--- src/rtl/mdio_pkg.sv ---
// mdio_pkg: shared types and constants for the Clause-22 MDIO master.
//   state_t   frame sequencing states (IDLE, PRE, ST, OPC, PHY, REG, TA, DATA)
//   OP_WR/OP_RD  opcode field values; ST_C22 start pattern; TA_WR write turnaround
//   op_valid()   true for the two opcodes the master will accept
package mdio_pkg;

  typedef enum logic [2:0] {
    IDLE,
    PRE,
    ST,
    OPC,
    PHY,
    REG,
    TA,
    DATA
  } state_t;

  localparam logic [1:0] OP_WR  = 2'b01;
  localparam logic [1:0] OP_RD  = 2'b10;
  localparam logic [1:0] ST_C22 = 2'b01;
  localparam logic [1:0] TA_WR  = 2'b10;

  function automatic logic op_valid(input logic [1:0] op);
    return (op == OP_WR) || (op == OP_RD);
  endfunction

endpackage

--- src/rtl/mdio_clk_gen.sv ---
// mdio_clk_gen: MDC generator. A down-counter runs only while en=1 and
// splits each bit period into a low half followed by a high half.
//   clk, RESET  system clock, synchronous active-high reset
//   en          transaction active; counter parks at its top value otherwise
//   mdc         registered management clock (0 while idle)
//   fall_stb    high in the last clk cycle of a bit period (next bit starts)
//   rise_stb    high in the clk cycle whose closing edge raises MDC
module mdio_clk_gen #(
  parameter int CLK_DIV = 4
) (
  input  logic clk,
  input  logic RESET,
  input  logic en,
  output logic mdc,
  output logic fall_stb,
  output logic rise_stb
);

  localparam int DIV_W = $clog2(CLK_DIV);
  localparam logic [DIV_W-1:0] CNT_TOP  = DIV_W'(CLK_DIV - 1);
  localparam logic [DIV_W-1:0] CNT_HALF = DIV_W'(CLK_DIV / 2);

  logic [DIV_W-1:0] cnt;
  logic [DIV_W-1:0] cnt_nxt;

  // Counter value CNT_TOP marks the first (low) cycle of a bit period, so
  // the period always starts with MDC low, including the first bit.
  always_comb begin
    cnt_nxt = CNT_TOP;
    if (en && (cnt != '0)) cnt_nxt = cnt - DIV_W'(1);
  end

  assign fall_stb = en && (cnt == '0);
  assign rise_stb = en && (cnt == CNT_HALF);

  always_ff @(posedge clk) begin
    if (RESET) begin
      cnt <= CNT_TOP;
      mdc <= 1'b0;
    end else begin
      cnt <= cnt_nxt;
      mdc <= (cnt_nxt < CNT_HALF);
    end
  end

endmodule

--- src/rtl/mdio_master.sv ---
// mdio_master: IEEE 802.3 Clause-22 MDIO management master.
// Frame (MSB first): PRE_LEN ones, ST, OP, PHY_ADR, REG_ADR, TA, DATA.
//   clk, RESET   system clock, synchronous active-high reset
//   MDIO_START   request, taken only while BUSY=0 and OP is write/read
//   OP           2'b01 write, 2'b10 read
//   PHY_ADR, REG_ADR, WR_DATA   frame fields, latched at accept
//   MDIO_IN      pad input, sampled on the clk edge that raises MDC
//   MDC, MDIO_OUT, MDIO_OE      pad side (tristate built by the parent)
//   BUSY         transaction in progress
//   DATA_RDY     one-cycle pulse after the last bit of every transaction
//   RD_DATA      last read result, updated only when a read completes
//   RD_ERR       present only with `define MDIO_RD_ERR_EN: second read TA
//                bit seen high (no PHY answering)
//
// state | meaning
// IDLE  | waiting for a request, MDC held low, pad released
// PRE   | preamble ones (skipped when PRE_LEN=0)
// ST    | start pattern 01
// OPC   | opcode
// PHY   | PHY address
// REG   | register address
// TA    | turnaround: write drives 10, read releases the pad
// DATA  | payload: write drives WR_DATA, read shifts MDIO_IN
module mdio_master
  import mdio_pkg::*;
#(
  parameter int CLK_DIV = 4,
  parameter int PRE_LEN = 32,
  parameter int DATA_W  = 16
) (
  input  logic              clk,
  input  logic              RESET,
  input  logic              MDIO_START,
  input  logic [1:0]        OP,
  input  logic [4:0]        PHY_ADR,
  input  logic [4:0]        REG_ADR,
  input  logic [DATA_W-1:0] WR_DATA,
  input  logic              MDIO_IN,
  output logic              MDC,
  output logic              MDIO_OUT,
  output logic              MDIO_OE,
  output logic              BUSY,
  output logic              DATA_RDY,
  output logic [DATA_W-1:0] RD_DATA
`ifdef MDIO_RD_ERR_EN
  ,
  output logic              RD_ERR
`endif
);

  localparam int CNT_MAX = (PRE_LEN > DATA_W) ? ((PRE_LEN > 5) ? PRE_LEN : 5)
                                              : ((DATA_W > 5) ? DATA_W : 5);
  localparam int CNT_W  = $clog2(CNT_MAX);
  localparam int DIDX_W = $clog2(DATA_W);

  localparam logic [CNT_W-1:0] LEN_PRE  = CNT_W'(PRE_LEN - 1);
  localparam logic [CNT_W-1:0] LEN_2    = CNT_W'(1);
  localparam logic [CNT_W-1:0] LEN_5    = CNT_W'(4);
  localparam logic [CNT_W-1:0] LEN_DATA = CNT_W'(DATA_W - 1);

  state_t             state, state_nxt;
  logic [CNT_W-1:0]   bcnt, bcnt_nxt;
  logic               accept, done;
  logic               out_nxt, oe_nxt;
  logic               fall_stb, rise_stb;
  logic               is_wr;
  logic [1:0]         op_q;
  logic [4:0]         phy_q, reg_q;
  logic [DATA_W-1:0]  wr_q, rx_sr;
`ifdef MDIO_RD_ERR_EN
  logic               ta_err;
`endif

  assign BUSY  = (state != IDLE);
  assign is_wr = (op_q == OP_WR);

  mdio_clk_gen #(.CLK_DIV(CLK_DIV)) u_clk_gen (
    .clk      (clk),
    .RESET    (RESET),
    .en       (BUSY),
    .mdc      (MDC),
    .fall_stb (fall_stb),
    .rise_stb (rise_stb)
  );

  always_ff @(posedge clk) begin
    if (RESET) begin
      state <= IDLE;
      bcnt  <= '0;
    end else begin
      state <= state_nxt;
      bcnt  <= bcnt_nxt;
    end
  end

  always_comb begin
    state_nxt = state;
    bcnt_nxt  = bcnt;
    accept    = 1'b0;
    done      = 1'b0;
    out_nxt   = 1'b0;
    oe_nxt    = 1'b0;

    case (state)
      IDLE: begin
        if (MDIO_START && op_valid(OP)) begin
          accept = 1'b1;
          if (PRE_LEN > 0) begin
            state_nxt = PRE;
            bcnt_nxt  = LEN_PRE;
          end else begin
            state_nxt = ST;
            bcnt_nxt  = LEN_2;
          end
        end
      end
      default: begin
        if (fall_stb) begin
          if (bcnt != '0) begin
            bcnt_nxt = bcnt - CNT_W'(1);
          end else begin
            case (state)
              PRE:     begin state_nxt = ST;   bcnt_nxt = LEN_2;    end
              ST:      begin state_nxt = OPC;  bcnt_nxt = LEN_2;    end
              OPC:     begin state_nxt = PHY;  bcnt_nxt = LEN_5;    end
              PHY:     begin state_nxt = REG;  bcnt_nxt = LEN_5;    end
              REG:     begin state_nxt = TA;   bcnt_nxt = LEN_2;    end
              TA:      begin state_nxt = DATA; bcnt_nxt = LEN_DATA; end
              default: begin state_nxt = IDLE; bcnt_nxt = '0; done = 1'b1; end
            endcase
          end
        end
      end
    endcase

    // Pad values are computed for the upcoming cycle and registered, so the
    // pad only changes at bit-period starts. At accept the target state is
    // PRE or ST, which need only constants, so unlatched fields are never used.
    case (state_nxt)
      PRE: begin out_nxt = 1'b1;                            oe_nxt = 1'b1;  end
      ST:  begin out_nxt = ST_C22[bcnt_nxt[0]];             oe_nxt = 1'b1;  end
      OPC: begin out_nxt = op_q[bcnt_nxt[0]];               oe_nxt = 1'b1;  end
      PHY: begin out_nxt = phy_q[bcnt_nxt[2:0]];            oe_nxt = 1'b1;  end
      REG: begin out_nxt = reg_q[bcnt_nxt[2:0]];            oe_nxt = 1'b1;  end
      TA:  begin out_nxt = is_wr & TA_WR[bcnt_nxt[0]];      oe_nxt = is_wr; end
      DATA: begin
        out_nxt = is_wr & wr_q[bcnt_nxt[DIDX_W-1:0]];
        oe_nxt  = is_wr;
      end
      default: ;
    endcase
  end

  always_ff @(posedge clk) begin
    if (RESET) begin
      MDIO_OUT <= 1'b0;
      MDIO_OE  <= 1'b0;
      DATA_RDY <= 1'b0;
      RD_DATA  <= '0;
      op_q     <= '0;
      phy_q    <= '0;
      reg_q    <= '0;
      wr_q     <= '0;
      rx_sr    <= '0;
`ifdef MDIO_RD_ERR_EN
      ta_err   <= 1'b0;
      RD_ERR   <= 1'b0;
`endif
    end else begin
      MDIO_OUT <= out_nxt;
      MDIO_OE  <= oe_nxt;
      DATA_RDY <= done;
      if (accept) begin
        op_q  <= OP;
        phy_q <= PHY_ADR;
        reg_q <= REG_ADR;
        wr_q  <= WR_DATA;
`ifdef MDIO_RD_ERR_EN
        ta_err <= 1'b0;
        RD_ERR <= 1'b0;
`endif
      end
      if (rise_stb && !is_wr) begin
        if (state == DATA) rx_sr <= {rx_sr[DATA_W-2:0], MDIO_IN};
`ifdef MDIO_RD_ERR_EN
        // A present PHY pulls the second TA bit low.
        if ((state == TA) && (bcnt == '0)) ta_err <= MDIO_IN;
`endif
      end
      // The last data bit was already shifted in at its MDC rise.
      if (done && !is_wr) begin
        RD_DATA <= rx_sr;
`ifdef MDIO_RD_ERR_EN
        RD_ERR  <= ta_err;
`endif
      end
    end
  end

endmodule

--- config.mk ---
export PLATFORM = asap7
export DESIGN_NAME = mdio_master
export DESIGN_NICKNAME = d
export VERILOG_FILES = /design/src/rtl/mdio_pkg.sv /design/src/rtl/mdio_clk_gen.sv /design/src/rtl/mdio_master.sv
export SDC_FILE = /design/constraint.sdc
export NUM_CORES = 1
export LEC_CHECK = 0
export BUFFER_PORTS_ARGS = -buffer_cell BUFx2_ASAP7_75t_R
export CAP_MARGIN = 20
export CORE_UTILIZATION = 45
export CORNER = BC
export DETAILED_ROUTE_END_ITERATION = 12
export MAX_ROUTING_LAYER = M5
export PLACE_DENSITY = 0.75
export SYNTH_ARGS = -nofsm -noshare
export SYNTH_HDL_FRONTEND = slang
export SYNTH_SLANG_ARGS = --single-unit
export TNS_END_PERCENT = 10
--- constraint.sdc ---
# times in ps, capacitances in fF
create_clock -name clk -period 235 [get_ports clk]
set_input_delay 11.75 -clock clk [delete_from_list [all_inputs] [get_ports clk]]
set_output_delay 11.75 -clock clk [all_outputs]
set_load 2 [all_outputs]
Yosys cells after proc, flatten, opt, wreduce, memory -nomap -nowiden
Index checks and enable logic that the tools add are counted.
{"block": "op_classes", "n_addsub": 2, "n_lt_le_gt_ge": 4, "eq_ne": 19, "mux": 31, "bitwise_logic": 2, "n_reduce_logical": 21}
{"operator": "3-bit equality test, second input constant", "n": 8}
{"operator": "5-bit 2-to-1 mux", "n": 4}
{"operator": "3-bit one-hot mux with 6 select lines", "n": 1}
{"operator": "1-bit 2-to-1 mux", "n": 15}
{"operator": "3-bit by 2-bit equality test with 1-bit output, second input constant", "n": 4}
{"operator": "3-bit 2-to-1 mux", "n": 4}
{"operator": "4-bit one-hot mux with 3 select lines", "n": 1}
{"operator": "1-bit one-hot mux with 7 select lines", "n": 1}
{"operator": "1-bit binary-select mux with 3-bit select", "n": 2}
{"operator": "3-bit by 1-bit equality test with 1-bit output, second input constant", "n": 2}
{"operator": "1-bit logical AND", "n": 6}
{"operator": "6-bit OR reduction", "n": 1}
{"operator": "4-bit by 5-bit < comparator with 1-bit output, second input constant", "n": 1}
{"operator": "5-bit nonzero test", "n": 1}
{"operator": "5-bit OR reduction", "n": 1}
{"operator": "5-bit by 1-bit subtractor with 5-bit output, second input constant", "n": 1}
{"operator": "1-bit binary-select mux with 4-bit select", "n": 1}
{"operator": "2-bit by 1-bit equality test with 1-bit output, second input constant", "n": 2}
{"operator": "2-bit equality test, second input constant", "n": 2}
{"operator": "3-bit by 4-bit < comparator with 1-bit output, second input constant", "n": 1}
{"operator": "2-bit AND reduction", "n": 2}
{"operator": "2-bit nonzero test", "n": 2}
{"operator": "2-bit OR reduction", "n": 2}
{"operator": "3-bit logical NOT", "n": 1}
{"operator": "other kinds (12)", "n": 13}
{"block": "totals", "register_bits": 74}

Longest topological paths before layout
Gate-level depths: netlist of the first run.
{"block": "logic_depth", "word_depth": 10, "ltp_mapped": 11, "depth_no_buf": 9}

Hierarchy
Synthesis of the first run repeated with hierarchy kept, for this count alone.
{"block": "unflattened", "cells_unflattened": 393, "hier_area_um2": 52.007}
{"mod": "mdio_master", "instances": 1, "cells_per_inst": 381, "area_each_um2": 50.301}
{"mod": "mdio_clk_gen", "instances": 1, "cells_per_inst": 12, "area_each_um2": 1.706}

Least setup slack after synthesis of the first run
OpenSTA, ideal clock, no wires.
{"block": "synth_path", "path_kind": "flip-flop to flip-flop", "start": "reg bcnt[2]", "end": "reg MDIO_OUT", "setup_ps": 15.1, "arrival_time_ps": 232.3, "slack_ps": -12.5, "path_stages_with_launch": 10, "period_less_slack_ps": 247.5, "path_cell_list": "DFFHQNx1 -> BUFx6f -> AND5x2 -> OAI21x1 -> AO22x2 -> AND2x2 -> OR4x1 -> AND5x2 -> NOR3x1 -> OA31x2"}
{"block": "synth_via", "elab_chain_len": 8, "word_cells_on_any_way": 31, "cone_classes": "add/sub (1); eq/ne (7); mux (20); bitwise (2); reduce/logical (1)"}
{"item": "start, declared", "line": "mdio_master.sv:62", "text": "logic [CNT_W-1:0] bcnt, bcnt_nxt;"}
{"item": "start signal, assigned", "line": "mdio_master.sv:92", "text": "bcnt <= bcnt_nxt;"}
{"item": "5-bit by 1-bit subtractor with 5-bit output or 5-bit nonzero test (tied branches)", "line": "mdio_master.sv:120, mdio_master.sv:119"}
{"item": "5-bit 2-to-1 mux", "line": "mdio_master.sv:119", "text": "if (bcnt != '0) begin"}
{"item": "5-bit 2-to-1 mux", "line": "mdio_master.sv:118", "text": "if (fall_stb) begin"}
{"item": "5-bit 2-to-1 mux", "line": "mdio_master.sv:104", "text": "case (state)"}
{"item": "1-bit binary-select mux with 4-bit select or 1-bit 2-to-1 mux (tied branches)", "line": "mdio_master.sv:147, mdio_master.sv:145"}
{"item": "1-bit 2-to-1 mux (on tied branches)", "line": "mdio_master.sv:147, mdio_master.sv:145"}
{"item": "1-bit AND (on tied branches)", "line": "mdio_master.sv:147, mdio_master.sv:145"}
{"item": "1-bit one-hot mux with 7 select lines (*)", "line": "mdio_master.sv:139", "text": "case (state_nxt)"}
{"item": "end signal, assigned", "line": "mdio_master.sv:170", "text": "MDIO_OUT <= out_nxt;"}
{"item": "end, declared", "line": "mdio_master.sv:40", "text": "output logic MDIO_OUT,"}
Every way passes the cells marked *; elsewhere a longest branch is shown, timed or not. The select of a mux whose other input is x is not followed.
A chain may end at the register's enable or synchronous reset.

Worst setup path in the final report of the first run
{"block": "layout_path", "start": "reg state[1]", "end": "reg MDIO_OUT"}
{"block": "layout_via", "elab_chain_len": 10, "word_cells_on_any_way": 42, "cone_classes": "eq/ne (13); mux (22); bitwise (2); reduce/logical (5)"}
{"item": "start, declared", "line": "mdio_master.sv:61", "text": "state_t state, state_nxt;"}
{"item": "start signal, assigned", "line": "mdio_master.sv:91", "text": "state <= state_nxt;"}
{"item": "3-bit equality test, or another cell as far along", "line": "mdio_master.sv:122", "text": "case (state)"}
{"item": "3-bit OR reduction (no source line) or 2-bit OR reduction (tied branches)"}
{"item": "4-bit one-hot mux with 3 select lines", "line": "mdio_master.sv:122"}
{"item": "5-bit 2-to-1 mux", "line": "mdio_master.sv:119"}
{"item": "5-bit 2-to-1 mux", "line": "mdio_master.sv:118"}
{"item": "5-bit 2-to-1 mux", "line": "mdio_master.sv:104"}
{"item": "1-bit binary-select mux with 4-bit select or 1-bit 2-to-1 mux (tied branches)", "line": "mdio_master.sv:147, mdio_master.sv:145"}
{"item": "1-bit 2-to-1 mux (on tied branches)", "line": "mdio_master.sv:147, mdio_master.sv:145"}
{"item": "1-bit AND (on tied branches)", "line": "mdio_master.sv:147, mdio_master.sv:145"}
{"item": "1-bit one-hot mux with 7 select lines (*)", "line": "mdio_master.sv:139"}
Marked as above.

==> run metrics, run 1 <==
status=finished with violations; failing checks=negative setup slack; crit path to=MDIO_OUT; design area=66.3 sq um; Vias/cell=6.38; Net Count, Synth=421; Root Buffer=BUFx4; largest area contributor in the netlist=DFFHQNx1; final hold viol count=0; YS warnings=1; FF+latch area=21.6 sq um; Clock Path Buffers=2; via count=3929; RSZ-0062 raised after global routing=true; clock insertion delay at the later pin of the skew report=48 ps; worst slack, placed=-13.2 ps; CP Data Arrival Time=276 ps; LEAKAGE=0.0446 uW; syn_area_per_cell=0.133 sq um; placed cell count=534; Yosys reg bits=74; io pins=53; H-tree levels=3; crit path launch=state[1]; core box area=113 sq um; power per standard cell area=17100 nW/um^2; vias in the first global route=3774; initial core utilization=46.0%; clk sinks=74; All-Layer GR Usage=9.78%; fin crit share=100%; async set or reset register ratio after synthesis=0%; Synth Flop Type=DFFHQNx1; Syn-to-layout area delta=28.1%; worst-case reg-to-reg path depth=8; Filler cells=547; Pre-antenna DRT Iters=4; Reg-to-Reg End=MDIO_OUT; PortBufs=52; HP Class=primary input to register; die area=162 sq um; M4 usage=2.49%; Synth cell types=36; Routed WL=977 um; ANT cells=0; grt ovf=0; Cell Area, Placed=59.3 sq um; maximum clock rate=4240 MHz; initial DRC count=137; num rows=39; nets=565; setup violators final=1; Design Power=1130 uW; WS Path Type=register to register; DRC violations left=0; worst slew pin tran=102 ps; largest net degree at the start of global routing=45; Setup crit end kind=register; M3 Track Usage GR=14.0%; CTS tree=built; max_cap viols=0; Max Fanout on Critical Path=5; Synth Cell Area=51.8 sq um; Worst R2R Setup Slack=-0.6 ps; routability cong.=0.622; Non-Filler Instances=616; Rel. slew slack=68.3%; reg2reg start=state[1]; routed len/inst=1.59 um; maximum VDD drop=7.80 mV; dpl hpwl=661 um; width of the chip=12.7 um; layout cell share with drive strength beyond 1=53.0%; GR peak layer=M2; Period minus WS final=236 ps; routing usage on M2=17.1%; post-synthesis sequential area ratio=41.7%; multi-input logic area=25.9 sq um; Die H=12.7 um; clock-pin slew on the worst setup and hold paths=19 ps; worst setup margin=-0.621 ps; first-pass GRT wire length=1620 um; Synth top area share=41.7%; Final ANT Viol Nets=0; clk_skew=3.21 ps; top post-synthesis cells by area=DFFHQNx1 (42%), OA211x2 (15%), NAND2x1 (9.6%); Syn Inst Count=389; CP required=276 ps; Slew Limit Fails=0; Worst Setup Start Kind=register; total CTS buffers=9
-- cell families after synthesis --
family	count (synthesis)	share of synthesized area (%)
compound gates	105	23.6
xor+xnor	5	1.55
buf+inv	77	8.79
flops	74	41.7
simple gates	128	24.3
-- where the power goes --
group,switching [uW],internal [uW]
registers,13.6,505
clock network,172,176
logic,118,148
-- timing repair --
action | 4_1_cts | 5_1_grt
cloned | 1 | 0
setup endpoints to repair | 1 | 1
setup buffers | 2 | 4
resized for setup | 1 | 2
hold buffers | 59 | 0
hold endpoints to repair | 38 | 0
pin swaps | 6 | 8
-- cells in the final DEF (no fill, tap or decap), types with 5 or more instances in the layout --
cell type,n
BUFx2,113
DFFHQNx1,73
OA211x2,65
NAND2x1,57
INVx1,50
BUFx3,44
AND2x2,19
AO21x1,17
NOR2x1,11
BUFx4,9
OR4x1,7
OR3x1,6
AND4x1,6
AND3x1,5
OAI21x1,5
-- through the flow --
step                hold slack (ps)  setup TNS [ps]  util [%]
floorplan                      22.8           -7.12         -
global placement               34.1           -8.88      52.7
detailed placement             34.3           -13.2      52.7
CTS                            5.99           -4.66      58.4
global route                   4.05           -4.52      58.9
finish                         6.19          -0.621      58.9
-- layout make-up --
type | count | area share (%)
Clock buffer | 14 | 2.48
Clock inverter | 2 | 0.308
Inverter | 51 | 3.45
Multi-Input combinational cell | 239 | 39.1
Sequential cell | 74 | 32.6
Tap cell | 78 | 3.43
Timing Repair Buffer | 158 | 18.7
-- flip-flops by register name, indices dropped and copies added (netlist names) --
name	flops
RD_DATA	16
rx_sr	16
wr_q	16
bcnt	5
phy_q	5
reg_q	5
state	3
op_q	2
u_clk_gen.cnt	2
DATA_RDY	1
MDIO_OE	1
MDIO_OUT	1
u_clk_gen.mdc	1
-- metal layers --
layer / vias to the layer above / wire [um]
M2: 2068 / 397
M1: 1631 / -
M3: 187 / 458
M4: 43 / 74
M6: 0 / 0
M7: - / 0
M5: 0 / 47
-- worst min-delay path by stage --
stage,from,end,slack (ps),cells past startpoint
after global routing,REG_ADR[1],reg_q[1],4,4
final,PHY_ADR[4],phy_q[4],6,4
after CTS,WR_DATA[9],wr_q[9],6,4
after floorplan,OP[1],op_q[1],23,1
after global placement,REG_ADR[4],reg_q[4],34,2
after detailed placement,PHY_ADR[3],phy_q[3],34,2
-- critical path, stage by stage, from the launching register on --
cell and delay [ps]:
DFFHQNx2 48, AND4x2 36, AND2x2 28, AOI221x1 20, BUFx3 20, OR4x1 26
AND5x2 21, NOR3x1 8, OA31x2 20
-- synth_stat cells (2+ instances only) --
cell type	count
DFFHQNx1	74
OA211x2	65
NAND2x1	57
INVx1	50
BUFx2	20
AND2x2	19
AO21x1	17
NOR2x1	11
OR3x1	7
OR4x1	7
AND4x1	6
AND3x1	5
AO221x1	5
BUFx6f	5
OAI21x1	5
OA21x2	4
NOR3x1	3
XNOR2x2	3
AND3x4	2
AND5x2	2
NAND2x2	2
NAND3x1	2
OA31x2	2
OR2x2	2
OR5x1	2
XOR2x2	2
Note: power is estimated with default switching activity, not from simulation.
==> run 2, diff against run 1 <==
PLACE_DENSITY = 0.72   (was 0.75)
REMOVE_ABC_BUFFERS = 1   (was default)
clock period = 245 ps   (was 235 ps; I/O delays follow)
==> run metrics, run 2 (synthesis gave the netlist of run 1 again) <==
status=finished clean; largest stage delay on the critical path=51 ps; part of the power in registers=41.3%; initial core utilization=46.0%; maximum clock rate=4140 MHz; DRC violations left=0; internal power=917 uW; grt ovf=0; Rel. slew slack=62.4%; Cell Chain, Critical Path=AND4x2, AO21x2, BUFx6f, AO22x2, AND2x2, OR4x1, AND5x2, NOR3x1, OA31x2; Gate power share=20.7%; largest net degree at the start of global routing=45; Hold WS=6.85 ps; All-Layer GR Usage=9.80%; Vias/cell=6.41; Max Fanout on Critical Path=6; first-pass GRT wire length=1630 um; CTS tree=built; Setup crit end kind=register; Reg-to-Reg End=MDIO_OUT; Sw Share=23.9%; RSZ-0062 raised after global routing=true; most frequent cells in the layout=BUFx2 (112), DFFHQNx1 (73), OA211x2 (65); clock-pin slew on the worst setup and hold paths=19 ps; clock insertion delay at the later pin of the skew report=48 ps; Root Buffer=BUFx4; Syn-to-layout area delta=29.0%; hold_sp=OP[1]; Slew Limit Fails=0; commonest non-fill, non-tap cell in the layout=BUFx2; power per standard cell area=18100 nW/um^2; slowest library cell on the worst path=DFFHQNx2; clk_skew=3.64 ps; width of the chip=12.7 um; Clk network pwr share=38.0%; Core Util, Final=59.3%; worst-case reg-to-reg path depth=9; via count=3922; worst slack, placed=0.591 ps; layout cell share with drive strength beyond 1=52.6%; WS Path Type=register to register; total CTS buffers=9; worst setup margin=3.55 ps; routed len/inst=1.56 um; reg2reg start=state[0]; hold path depth=4; Worst R2R Setup Slack=4 ps; vias in the first global route=3727; nets=561; H-tree levels=3; Pre-antenna DRT Iters=4; final hold viol count=0; Period minus WS final=241 ps; Routed WL=956 um; core box area=113 sq um; num rows=39; max_cap viols=0; die area=162 sq um; dpl hpwl=659 um; setup violators final=0; sw power=289 uW; maximum VDD drop=7.87 mV; clk sinks=74; HP Class=primary input to register; fin crit share=98.6%; Cell Area, Placed=59.4 sq um; worst slew pin tran=120 ps; design area=66.8 sq um; LEAKAGE=0.0452 uW; Worst Setup Start Kind=register; Hold Path End=op_q[0]; initial DRC count=106; CP Data Arrival Time=281 ps; Die H=12.7 um; Clock Path Buffers=2; routability cong.=0.561; Final ANT Viol Nets=0; ANT cells=0; Design Power=1210 uW; CP required=285 ps; PortBufs=52; io pins=53; Regs by FF count=RD_DATA x16, rx_sr x16, wr_q x16
## run 2: per-stage QoR
step	std cells	TNS [ps]
2_1_floorplan	363	-69.4
3_3_place_gp	534	0
3_5_place_dp	534	0
4_1_cts	609	0
5_1_grt	612	-2.01
6_report	612	0
## run 2: cell type report
| cell class | count | area (sq um) |
|---|---|---|
| tap | 78 | 2.27 |
| inverter | 51 | 2.27 |
| multi-input combinational | 238 | 25.7 |
| timing repair buffer | 155 | 12.3 |
| sequential | 74 | 21.6 |
| fill | 564 | 45.8 |
| clock buffer | 16 | 2.68 |
## run 2: power groups by stage
stage | Clock [uW] | Sequential [uW] | Combinational [uW]
3_3_place_gp | 0 | 515 | 220
3_5_place_dp | 0 | 515 | 222
2_1_floorplan | 0 | 516 | 156
5_1_grt | 476 | 499 | 260
4_1_cts | 461 | 498 | 243
6_report | 458 | 498 | 249
## run 2: how the worst max path moves through the flow
stage                        start  slack [ps]  cells after the start        to
after CTS                 state[0]           1                     10  MDIO_OUT
after detailed placement  state[0]         0.6                     10  MDIO_OUT
after global routing      state[2]          -2                     10  MDIO_OUT
final                     state[0]           4                      9  MDIO_OUT
after floorplan           state[0]         -62                      8  MDIO_OUT
after global placement     bcnt[4]           2                      9  MDIO_OUT
## run 2: critical path, delay by kind of cell, from the launching register on
family          cells  cell delay [ps]
simple gates        5               98
compound gates      3               67
flops               1               51
buf+inv             1               14
## run 2: metal layers
metal / part of all wire [%] / vias up / wire [um] / GRT usage, %
M5: 5.3 / 0 / 51 / 3.93
M6: 0 / 0 / 0 / -
M1: - / 1621 / - / -
M3: 46 / 191 / 443 / 13.8
M4: 5.3 / 43 / 51 / 1.42
M2: 43 / 2067 / 410 / 17.9
M7: 0 / - / 0 / -
## run 2: repair_timing
| action | CTS | global route |
|---|---|---|
| setup buffers | 0 | 3 |
| gates resized for setup | 0 | 4 |
| endpoints found under the hold margin | 38 | 0 |
| endpoints found under the setup margin | 0 | 1 |
| hold buffers | 59 | 0 |
==> run 3, diff against run 2 <==
CTS_BUF_LIST = BUFx4_ASAP7_75t_R   (was default)
==> run metrics, run 3 (synthesis gave the netlist of run 1 again) <==
status=finished clean; DRC violations left=0; total CTS buffers=9; Design Power=1020 uW; Regs by FF count=RD_DATA x16, rx_sr x16, wr_q x16; max_cap viols=0; Final ANT Viol Nets=0; final hold viol count=0; routed len/inst=1.55 um; reg2reg start=state[0]; clock-pin slew on the worst setup and hold paths=19 ps; Slew Limit Fails=0; maximum clock rate=4120 MHz; Period minus WS final=243 ps; Clk network pwr share=26.9%; clk sinks=74; Pre-antenna DRT Iters=3; fin crit share=99.1%; Post-CTS Setup Bufs=0; vias in the first global route=3711; Worst Setup Start Kind=register; nets=558; first-pass GRT wire length=1610 um; initial DRC count=117; multi-input logic area=25.6 sq um; Clock Path Buffers=2; hold path depth=4; core box area=113 sq um; Vias/cell=6.38; internal power=729 uW; clock insertion delay at the later pin of the skew report=47 ps; Reg-to-Reg End=MDIO_OUT; Die H=12.7 um; worst-case reg-to-reg path depth=10; worst slew pin tran=118 ps; worst slack, placed=0.591 ps; CP Data Arrival Time=288 ps; Root Buffer=BUFx4; worst setup margin=2.30 ps; commonest non-fill, non-tap cell in the layout=BUFx2; RSZ-0062 raised after global routing=true; placed cell count=534; ANT cells=0; initial core utilization=46.0%; PortBufs=52; routability cong.=0.561; sw power=288 uW; setup violators final=0; most frequent cells in the layout=BUFx2 (111), DFFHQNx1 (73), OA211x2 (65); power per standard cell area=15600 nW/um^2; Hold Path End=op_q[0]; LEAKAGE=0.0435 uW; All-Layer GR Usage=9.65%; maximum VDD drop=5.14 mV; FF+latch area=21.6 sq um; hold_sp=OP[1]; io pins=53; crit path launch=state[0]; largest net degree at the start of global routing=45; dpl hpwl=659 um; Rel. slew slack=63.1%; layout cell share with drive strength beyond 1=52.0%; CTS tree=built; via count=3886; Setup crit end kind=register; CP required=290 ps; H-tree levels=3; Filler cells=581; width of the chip=12.7 um; num rows=39; part of the power in registers=49.0%; Non-Filler Instances=609; Worst R2R Setup Slack=2 ps; clk_skew=3.39 ps; Sw Share=28.3%; WS Path Type=register to register; Gate power share=24.1%; Routed WL=946 um; grt ovf=0; HP Class=primary input to register; Syn-to-layout area delta=26.0%; die area=162 sq um; Max Fanout on Critical Path=9
run 3: changes by cell type in the layout (fill, tap and decap cells not counted), moves of 2 or more:
| cell | before | now |
|---|---|---|
| BUFx3 | 38 | 35 |
| BUFx12 | 3 | 0 |
| INVx4 | 1 | 3 |
| INVx2 | 0 | 4 |
| BUFx24 | 2 | 0 |
run 3: final cells by class:
type	count	share of cell area, %
Tap cell	78	3.49
Multi-Input combinational cell	238	39.3
Clock buffer	10	1.56
Sequential cell	74	33.1
Timing Repair Buffer	152	18.4
Inverter	51	3.49
Clock inverter	6	0.626
run 3: power by group through the flow:
stage          Sequential [uW]  Clock, uW  Combinational [uW]
2_1_floorplan              516          0                 156
3_3_place_gp               515          0                 220
3_5_place_dp               515          0                 222
4_1_cts                    498        277                 243
5_1_grt                    499        290                 256
6_report                   498        274                 245
run 3: worst max path at each step:
stage,to,slack [ps],cells after the start
6_report,MDIO_OUT,2,10
5_1_grt,MDIO_OUT,-4,9
4_1_cts,MDIO_OUT,1,10
3_5_place_dp,MDIO_OUT,0.6,10
3_3_place_gp,MDIO_OUT,2,9
2_1_floorplan,MDIO_OUT,-62,8
run 3: per-stage QoR:
step                      instance area (sq um)  hold WS, ps  utilization [%]  TNS [ps]
after floorplan                            49.5         8.58                -     -69.4
after global routing                       65.2         5.45             57.9     -4.41
after CTS                                  65.2         5.61             57.9         0
after detailed placement                   59.4         34.8             52.8         0
after global placement                     59.4         34.7             52.8         0
final                                      65.2         6.55             57.9         0
run 3: critical path: stages (launching register included):
cell and delay [ps]:
DFFHQNx2 50, AND3x4 25, INVx4 7, AND3x4 20, AOI22x1 25, BUFx6f 22, NAND2x1 6, OA211x2 25
AO21x1 15, AO32x1 23, OA31x2 17
run 3: per-layer routing:
metal / GRT usage, % / wire [um] / up-vias
M7: - / 0 / -
M6: - / 0 / 0
M5: 3.43 / 48 / 0
M4: 1.66 / 47 / 43
M3: 13.5 / 435 / 168
M2: 17.9 / 415 / 2060
M1: - / - / 1615
run 3: repair_timing:
item	in CTS	in global routing
hold buffers	59	0
endpoints found under the hold margin	38	0
setup endpoints to repair	0	1
resized for setup	0	2
